--- config.mk ---
export PLATFORM = ihp-sg13g2
export DESIGN_NAME = bin2bcd_seq
export DESIGN_NICKNAME = d
export VERILOG_FILES = /design/src/rtl/bin2bcd_seq.sv
export SDC_FILE = /design/constraint.sdc
export NUM_CORES = 1
export LEC_CHECK = 0
export BUFFER_PORTS_ARGS = -buffer_cell sg13g2_buf_2
export CORE_ASPECT_RATIO = 1.5
export CORE_UTILIZATION = 45
export CTS_CLUSTER_DIAMETER = 30
export DETAILED_ROUTE_END_ITERATION = 6
export PLACE_DENSITY = 0.72
export RECOVER_POWER = 100
export REMOVE_ABC_BUFFERS = 1
export SYNTH_ARGS = -nofsm -noshare
export SYNTH_HDL_FRONTEND = slang
export SYNTH_SLANG_ARGS = --single-unit
--- constraint.sdc ---
create_clock -name clk -period 1.17 [get_ports clk]
set_clock_uncertainty 0.15 [all_clocks]
set_input_delay 0.0585 -clock clk [delete_from_list [all_inputs] [get_ports clk]]
set_output_delay 0.0585 -clock clk [all_outputs]
set_load 0.1 [all_outputs]
--- src/rtl/bin2bcd_seq.sv ---
// Sequential binary-to-BCD converter (shift-and-add-3), one iteration per clock.
// Latency: WIDTH cycles from the accepting edge to the single-cycle done pulse.
// Backpressure: none; start is honoured only while idle, and a start seen while busy is dropped.
module bin2bcd_seq #(
  parameter int WIDTH  = 14,
  parameter int DIGITS = 4
) (
  input  logic                  clk,
  input  logic                  rst,
  input  logic                  start,
  input  logic [WIDTH-1:0]      bin,
  output logic                  busy,
  output logic                  done,
  output logic [4*DIGITS-1:0]   bcd,
  output logic                  ovf
);

  localparam int BW   = 4 * DIGITS;
  localparam int CW   = $clog2(WIDTH + 1);
  // 10^DIGITS < 16^DIGITS, so one bit above the wider operand always holds the limit.
  localparam int CMPW = ((WIDTH > BW) ? WIDTH : BW) + 1;

  function automatic logic [CMPW-1:0] pow10(input int n);
    logic [CMPW-1:0] p;
    p = CMPW'(1);
    for (int i = 0; i < n; i++) begin
      p = (p << 3) + (p << 1);
    end
    return p;
  endfunction

  localparam logic [CMPW-1:0] LIMIT = pow10(DIGITS);

  typedef enum logic {IDLE, SHIFT} state_t;

  state_t               state;
  logic [WIDTH-1:0]     sr;
  logic [BW-1:0]        scr;
  logic [CW-1:0]        cnt;
  logic                 ovf_pend;

  logic [BW-1:0]        scr_adj;
  logic [BW+WIDTH-1:0]  cat;
  logic [BW-1:0]        scr_next;
  logic [WIDTH-1:0]     sr_next;
  logic                 ovf_in;

  // Per-digit add-3 with no cross-digit carry; the top digit's shift-out is dropped.
  always_comb begin
    scr_adj = '0;
    for (int k = 0; k < DIGITS; k++) begin
      scr_adj[4*k +: 4] = (scr[4*k +: 4] >= 4'd5) ? scr[4*k +: 4] + 4'd3 : scr[4*k +: 4];
    end
  end

  assign cat      = {scr_adj, sr} << 1;
  assign scr_next = cat[BW+WIDTH-1 -: BW];
  assign sr_next  = cat[WIDTH-1:0];
  assign ovf_in   = ({{(CMPW-WIDTH){1'b0}}, bin} >= LIMIT);

  always_ff @(posedge clk) begin
    if (rst) begin
      state    <= IDLE;
      sr       <= '0;
      scr      <= '0;
      cnt      <= '0;
      ovf_pend <= 1'b0;
      busy     <= 1'b0;
      done     <= 1'b0;
      bcd      <= '0;
      ovf      <= 1'b0;
    end else begin
      done <= 1'b0;
      case (state)
        IDLE: begin
          if (start) begin
            sr       <= bin;
            scr      <= '0;
            cnt      <= CW'(WIDTH);
            ovf_pend <= ovf_in;
            busy     <= 1'b1;
            state    <= SHIFT;
          end
        end
        SHIFT: begin
          scr <= scr_next;
          sr  <= sr_next;
          cnt <= cnt - CW'(1);
          if (cnt == CW'(1)) begin
            bcd   <= scr_next;
            ovf   <= ovf_pend;
            done  <= 1'b1;
            busy  <= 1'b0;
            state <= IDLE;
          end
        end
        default: state <= IDLE;
      endcase
    end
  end

endmodule

==> results of run 1 <==
## worst max-delay path, delay by kind of cell
family / cells / cell delay (ns)
buffers and inverters: 4 / 0.70
AOI/OAI and AO/OA: 2 / 0.15
and+or+nand+nor: 2 / 0.19
## layer usage
| metal | vias to the layer above | global-route usage |
|---|---|---|
| Metal2 | 955 | 0.183 |
| Metal4 | 0 | 0 |
| Metal5 | - | 0 |
| Metal1 | 1254 | - |
| Metal3 | 24 | 0.0861 |
## area by class of cell
cell class                 instances  share of cell area
clock inverter                     1            0.000881
inverter                           5             0.00441
sequential                        55               0.437
timing repair buffer              77               0.123
multi-input combinational        220               0.349
tie                               55              0.0646
clock buffer                       9              0.0212
## timing repair
| action | CTS | global route |
|---|---|---|
| endpoints found under the setup margin | 0 | 10 |
| hold endpoints to repair | 17 | 0 |
| gates resized for setup | 0 | 4 |
| hold buffers | 15 | 0 |
| setup buffers | 0 | 0 |
## path summary, 6_finish.rpt
check | startpoint | endpoint | cells after the start
worst max-delay path | rst | bcd[7] | 8
worst min-delay path | start | sr[0] | 3
worst min register to register | sr[9] | sr[10] | 2
worst max register to register | cnt[0] | ovf | 5
## through the flow
stage          worst slack, ns  hold WS (ns)  area [sq um]
5_1_grt                0.00885        0.0221          6180
6_report                0.0551        0.0339          6180
3_3_place_gp            0.0897         0.103          5860
2_1_floorplan           -0.293       -0.0388          5280
4_1_cts                 0.0282        0.0296          6250
3_5_place_dp            0.0533         0.101          5870
## Yosys cell counts
master and number:
nor2_1 28, nand2_1 42, buf_16 1, or3_1 1, buf_4 4, tiehi 1, xor2_1 3, o21ai_1 29
nand4_1 1, nand3b_1 1, buf_1 5, and2_1 3, nor4_1 1, nor2b_2 2, nand3_1 7, nor2_2 2
or2_1 5, inv_1 5, dfrbpq_1 55, nor2b_1 3, and3_1 1, nor3_1 8, buf_2 7, a21o_1 25
nand2b_1 7, a21oi_1 34, buf_8 1, mux2_1 17
## flip-flops by register name, indices dropped and copies added (netlist names)
name,count
bcd,16
busy,1
cnt,4
done,1
ovf,1
ovf_pend,1
scr,16
sr,14
state,1
## logic make-up (layout without fill, tap and decap cells)
logic type,Yosys count,after routing,share of synthesized area
xor gates and xnor gates,3,3,0.00852
AOI/OAI and AO/OA,88,88,0.174
other,1,55,0.00142
muxes,17,17,0.0603
DFF,55,55,0.527
buffers and inverters,23,92,0.0497
and+or+nand+nor,112,112,0.179
## report_power, final
part           switching, uW  total (uW)  internal (uW)
Combinational            143         268            125
Clock                    383         670            286
Sequential              24.3        2620           2590
==> flow_summary_export.csv, run 1 <==
group,metric,value,unit
setup_path,end_kind,"register",
logic_synthesis,ys_seq_area_frac,0.527,
logic_synthesis,synth_top_area_frac,0.527,
placed_design,port_buffers,35,
placed_design,dp.cells,397,
timing,tightest_slew,0.423,ns
grt,grt_max_degree,9,
layout,fill_cells,632,
route,highest_layer,"Metal4",
clock_network,insertion_delay,0.24,ns
layout,finish.net_count,440,
layout,syn_to_final_growth,20.8,%
route,firstDrtPassIters,4,
grt,grt.total_usage,0.0646,
clock_network,cts_tree,"done",
timing,fin_crit,1.11,ns
clock_network,cts_sinks,55,
setup_path,critPathKind,"in -> reg",
logic_synthesis,yosys-top-cells-area,"dfrbpq_1, a21o_1, a21oi_1",
timing,fmax,897,MHz
logic_synthesis,ys_ff_latch,55,
timing,tns,0,ns
logic_synthesis,synth_top_area_cell,"dfrbpq_1",
setup_path,ff2ff_setup_slack,0.10,ns
flow_run,max_cap_viol_count,0,
setup_path,required,1.14,ns
floorplanning,io_pins,36,
layout,layout-drive-gt1-share,0.0877,
route,vias,2233,
outcome,status,"finished clean",
route,routedWlPerCell,20.3,um
route,antenna_left,0,
floorplanning,nWellTaps,0,
route,dr_wl_metal4,110,um
route,wl_metal2,5300,um
timing,drv_fanout,0,
floorplanning,die_area,0.0202,sq mm
clock_network,cts_buffers,9,
setup_path,cp.arrival,1.09,ns
power_and_ir_drop,p_leak,0.332,uW
floorplanning,start_util,0.460,
layout,antenna_cells,0,
timing,drv_slew,0,
timing,setup_viol,0,
setup_path,cp_slowest_cell,"dlygate4sd3_1",
grt,overflow,0,
route,routed_via_density,5.29,
clock_network,clk_root_buffer_cell,"buf_4",
clock_network,clockBufferDepth,2,
logic_synthesis,ys_warn_count,1,
layout,final_cell_count_no_fill,422,
power_and_ir_drop,power,3560,uW
clock_network,cts_max_level,3,
min_path,hold_path_class,"in -> reg",
setup_path,critPathMaxStageDelay,0.36,ns
route,remaining_drc_errors,0,
timing,period_share,0.953,
floorplanning,rows,34,
timing,slew_headroom,0.831,
timing,hold_violations,0,
layout,multiInputGateArea,0.00216,sq mm
placed_design,place_congestion,0.494,
power_and_ir_drop,ir_drop,5.67,mV
timing,grt_setup_unrepaired,"no",
route,drt_wl_total,8560,um
layout,ff_latch_area,0.00270,sq mm
grt,grt_pass1_wl,14500,um
logic_synthesis,ys_types,28,
route,drt_iter0_drc,84,
logic_synthesis,synth.cell_area,0.00511,sq mm
floorplanning,die_h,166,um
setup_path,startpoint_type,"input port",
floorplanning,die_w,122,um
grt,antenna_found_initial,0,
layout,final_util,0.556,
logic_synthesis,syn_area_per_cell,17.1,sq um
route,wl_metal3,3160,um
layout,final_common_cell,"tiehi",
logic_synthesis,syn_inst,299,
clock_network,clk_pin_slew,0.05,ns
setup_path,cp_max_fo,8,
placed_design,dp_hpwl,6510,um
grt,grt_pass1_vias,2366,
setup_path,cp_cell_sequence,"dlygate4sd3_1 -> buf_2 -> nor2b_1 -> nand3_1 -> buf_4 -> buf_1 -> a21oi_1 -> a21o_1",
floorplanning,core_area,0.0111,sq mm
layout,mostFrequentLayoutCells,"tiehi, dfrbpq_1, nand2_1, buf_1, a21oi_1",
power_and_ir_drop,p_per_area,576,mW/mm^2
No activity file was read; power rests on OpenSTA's default activity.
==> inputs of run 2 (changes only) <==
Settings changed: RECOVER_POWER 100 to 50.
==> run 2 against run 1 <==
Sequential power barely moved. Sequential share of layout area fell by 0.37 points. Clock power hardly changed. Clock-buffer cell count did not move. Largest cell class unchanged.
==> flow_summary_export.csv, run 2 (synthesized netlist as in run 1, its figures left out) <==
group,metric,value,unit
route,firstDrtPassIters,4,
layout,fill_cells,626,
clock_network,cts_sinks,55,
clock_network,clk_pin_slew,0.05,ns
layout,mostFrequentLayoutCells,"tiehi, dfrbpq_1, nand2_1, buf_1, a21oi_1",
timing,drv_slew,0,
grt,antenna_found_initial,0,
clock_network,clk_root_buffer_cell,"buf_4",
setup_path,r2r-end,"bcd[7]",
power_and_ir_drop,ir_drop,5.66,mV
clock_network,cts_tree,"done",
setup_path,cp.arrival,1.09,ns
setup_path,reg2regPathDepth,6,
grt,grt_pass1_wl,14500,um
timing,setup_viol,0,
clock_network,cts_buffers,9,
floorplanning,die_w,122,um
grt,grt_pass1_vias,2366,
placed_design,dp_hpwl,6510,um
route,routedWlPerCell,20.2,um
setup_path,end_kind,"register",
route,drt_wl_total,8540,um
layout,syn_to_final_growth,21.9,%
clock_network,cts_max_level,3,
setup_path,critPathMaxStageDelay,0.36,ns
layout,layout-drive-gt1-share,0.0924,
layout,final_common_cell,"tiehi",
floorplanning,die_area,0.0202,sq mm
floorplanning,nWellTaps,0,
power_and_ir_drop,p_per_area,573,mW/mm^2
setup_path,cp_cell_sequence,"dlygate4sd3_1 -> buf_2 -> nor2b_1 -> nand3_1 -> buf_4 -> buf_1 -> a21oi_1 -> a21o_1",
layout,largestRegisters,"bcd (16), scr (16), sr (14)",
layout,multiInputGateArea,0.00216,sq mm
min_path,whs_endpoint,"sr[0]",
grt,overflow,0,
route,remaining_drc_errors,0,
route,drt_iter0_drc,82,
timing,hold_violations,0,
timing,fmax,897,MHz
clock_network,insertion_delay,0.24,ns
min_path,hold_start,"start",
setup_path,startpoint_type,"input port",
placed_design,place_congestion,0.494,
setup_path,critPathKind,"in -> reg",
setup_path,required,1.14,ns
layout,ff_latch_area,0.00270,sq mm
timing,tightest_slew,0.423,ns
placed_design,port_buffers,35,
timing,grt_setup_unrepaired,"no",
floorplanning,die_h,166,um
layout,antenna_cells,0,
min_path,min_path_cells,3,
clock_network,clockBufferDepth,2,
setup_path,cp_slowest_cell,"dlygate4sd3_1",
setup_path,crit_start,"rst",
timing,slew_headroom,0.831,
floorplanning,io_pins,36,
route,antenna_left,0,
floorplanning,start_util,0.460,
setup_path,r2r-start,"cnt[0]",
power_and_ir_drop,p_leak,0.331,uW
min_path,hold_path_class,"in -> reg",
layout,finish.net_count,440,
timing,drv_fanout,0,
power_and_ir_drop,power,3570,uW
route,vias,2240,
outcome,status,"finished clean",
timing,tns,0,ns
timing,period_share,0.953,
grt,grt_max_degree,9,
timing,fin_crit,1.11,ns
grt,grt.total_usage,0.0646,
flow_run,max_cap_viol_count,0,
floorplanning,rows,34,
floorplanning,core_area,0.0111,sq mm
route,routed_via_density,5.31,
setup_path,ff2ff_setup_slack,0.10,ns
clock_network,cts_setup_buffers,0,
setup_path,cp_max_fo,8,
## run 2: cell type report
class,instances,area share
Timing Repair Buffer,77,0.131
Multi-Input combinational cell,220,0.346
Clock buffer,9,0.0210
Inverter,5,0.00437
Tie cell,55,0.0641
Sequential cell,55,0.433
Clock inverter,1,0.000874
## run 2: routing by layer
metal	wire [um]	vias up	track usage
Metal2	5250	963	0.183
Metal1	-	1253	-
Metal4	104	2	0
Metal3	3170	22	0.0861
Metal5	14	-	0
## run 2: what timing repair did
| item | 4_1_cts | 5_1_grt |
|---|---|---|
| hold buffers | 15 | 0 |
| setup endpoints to repair | 0 | 10 |
| resized for setup | 0 | 4 |
| endpoints found under the hold margin | 17 | 0 |
## run 2: report_power, final
group / switching [uW] / total (uW) / internal, uW
Combinational: 144 / 280 / 136
Sequential: 24.5 / 2620 / 2590
Clock: 382 / 668 / 286
Total: 550 / 3570 / 3020
## run 2: worst max path at each step
| stage | to | slack [ns] | cells after the start |
|---|---|---|---|
| floorplan | ovf | -0.29 | 5 |
| global placement | ovf | 0.09 | 6 |
| detailed placement | ovf | 0.05 | 6 |
| CTS | ovf | 0.03 | 6 |
| global route | bcd[7] | 0.006 | 8 |
| finish | bcd[7] | 0.06 | 8 |
## run 2: critical path, delay by kind of cell
kind / cells / cell delay (ns)
buffers and inverters: 4 / 0.70
AND/OR/NAND/NOR: 2 / 0.19
AO/OA/AOI/OAI: 2 / 0.15
## run 2: through the flow
step,instances,hold slack [ns],cell area (sq um),setup WS [ns],utilization
floorplan,335,-0.0388,5280,-0.293,-
global placement,396,0.103,5860,0.0897,0.528
detailed placement,397,0.101,5870,0.0533,0.528
CTS,422,0.0296,6250,0.0282,0.563
global route,422,0.0220,6230,0.00625,0.561
finish,422,0.0352,6230,0.0551,0.561
==> inputs of run 3 (changes only) <==
Settings changed: CTS_BUF_LIST set to sg13g2_buf_8.
==> run 3 against run 2 <==
Setup slack better by 0.033 ns. Critical path type is now reg -> reg. Global-route usage shrank 0.18 points. Flip-flop and latch count unchanged. Critical path depth decreased by 2. Critical endpoint unchanged. Final cell count shrank 3.1%. First-iteration DRC count is 3.7% higher. Fmax grew 3.1%. Sequential share of layout area grew 1.0 points. Clock-buffer cell count stayed put.
==> flow_summary_export.csv, run 3 (synthesized netlist as in run 1, its figures left out) <==
group,metric,value,unit
clock_network,cts_max_level,3,
timing,hold_violations,0,
clock_network,clk_root_buffer_cell,"buf_8",
route,wl_metal3,3140,um
power_and_ir_drop,p_per_area,636,mW/mm^2
min_path,hold_path_class,"in -> reg",
route,highest_layer,"Metal4",
layout,finish.net_count,427,
setup_path,critPathKind,"reg -> reg",
clock_network,cts_tree,"done",
placed_design,port_buffers,35,
timing,drv_slew,0,
setup_path,cp_max_fo,8,
setup_path,startpoint_type,"register",
layout,syn_to_final_growth,19.1,%
grt,grt_pass1_vias,2308,
setup_path,cp_slowest_cell,"dfrbpq_1",
setup_path,end_kind,"register",
timing,grt_setup_unrepaired,"no",
route,antenna_left,0,
layout,mostFrequentLayoutCells,"tiehi, dfrbpq_1, nand2_1, buf_1, a21oi_1",
clock_network,clk_pin_slew,0.03,ns
timing,setup_viol,0,
route,drt_iter0_drc,85,
timing,tightest_slew,0.424,ns
floorplanning,rows,34,
setup_path,critPathMaxStageDelay,0.21,ns
flow_run,max_cap_viol_count,0,
floorplanning,start_util,0.460,
route,vias,2207,
timing,fmax,924,MHz
floorplanning,die_w,122,um
route,routed_via_density,5.40,
grt,antenna_found_initial,0,
timing,fin_crit,1.08,ns
clock_network,cts_setup_buffers,0,
outcome,status,"finished clean",
layout,final_cell_area,0.00609,sq mm
floorplanning,core_area,0.0111,sq mm
clock_network,cts_sinks,55,
clock_network,cts_buffers,9,
layout,layout-drive-gt1-share,0.0954,
layout,antenna_cells,0,
route,dr_wl_metal4,173,um
floorplanning,io_pins,36,
timing,drv_fanout,0,
placed_design,place_congestion,0.494,
floorplanning,die_h,166,um
timing,slew_headroom,0.831,
grt,grt_max_degree,9,
route,wl_metal2,4910,um
clock_network,insertion_delay,0.18,ns
grt,grt.total_usage,0.0627,
route,firstDrtPassIters,4,
placed_design,dp_hpwl,6510,um
timing,tns,0,ns
clock_network,clockBufferDepth,2,
power_and_ir_drop,p_leak,0.338,uW
timing,period_share,0.925,
setup_path,required,1.08,ns
grt,overflow,0,
floorplanning,nWellTaps,0,
route,drt_wl_total,8230,um
layout,final_common_cell,"tiehi",
placed_design,dpl_cell_area,0.00587,sq mm
layout,largestRegisters,"bcd (16), scr (16), sr (14)",
route,routedWlPerCell,20.1,um
grt,grt_pass1_wl,14200,um
setup_path,cp.arrival,0.99,ns
route,remaining_drc_errors,0,
layout,final_util,0.548,
power_and_ir_drop,ir_drop,6.46,mV
setup_path,cp_cell_sequence,"nor2b_2 -> nand3_1 -> buf_2 -> buf_1 -> a21oi_1 -> a21o_1",
timing,holdWs,0.0150,ns
floorplanning,die_area,0.0202,sq mm
==> run 3: cell type report <==
cell class                      count  area (sq um)
Tie cell                           55           399
Clock inverter                      1          5.44
Multi-Input combinational cell    220          2160
Sequential cell                    55          2700
Timing Repair Buffer               64           591
Inverter                            5          27.2
Fill cell                         636          5020
Clock buffer                        9           212
==> run 3: worst paths after layout <==
path / from / end / slack [ns] / cells past startpoint
min: bin[0] / sr[0] / 0.01 / 3
min reg2reg: sr[9] / sr[10] / 0.15 / 2
max: cnt[0] / bcd[7] / 0.09 / 6
max reg2reg: cnt[0] / bcd[7] / 0.09 / 6
==> run 3: what timing repair did <==
item | CTS | global route
endpoints found under the setup margin | 0 | 8
endpoints found under the hold margin | 3 | 0
hold buffers | 2 | 0
resized for setup | 0 | 2
==> run 3: where the power goes <==
group | internal (uW) | total (uW) | switching (uW)
Clock | 568 | 991 | 423
Sequential | 2610 | 2630 | 24.3
Combinational | 112 | 252 | 140
Total | 3290 | 3870 | 587
==> run 3: through the flow <==
step                      std cells  power, uW  worst slack [ns]
after floorplan                 335       2790            -0.293
after global placement          396       2890            0.0897
after detailed placement        397       2900            0.0533
after CTS                       409       3910            0.0433
after global routing            409       4000            0.0153
final                           409       3870            0.0881
==> run 3: metal layers <==
metal / vias up / GRT usage
Metal5: - / 0
Metal2: 949 / 0.176
Metal4: 0 / 0
Metal1: 1228 / -
Metal3: 30 / 0.0852
==> run 3: critical path: cells and delay by family (launching register included) <==
kind / cells / cell delay (ns)
simple gates: 2 / 0.23
buf+inv: 2 / 0.23
flops: 1 / 0.21
compound gates: 2 / 0.15
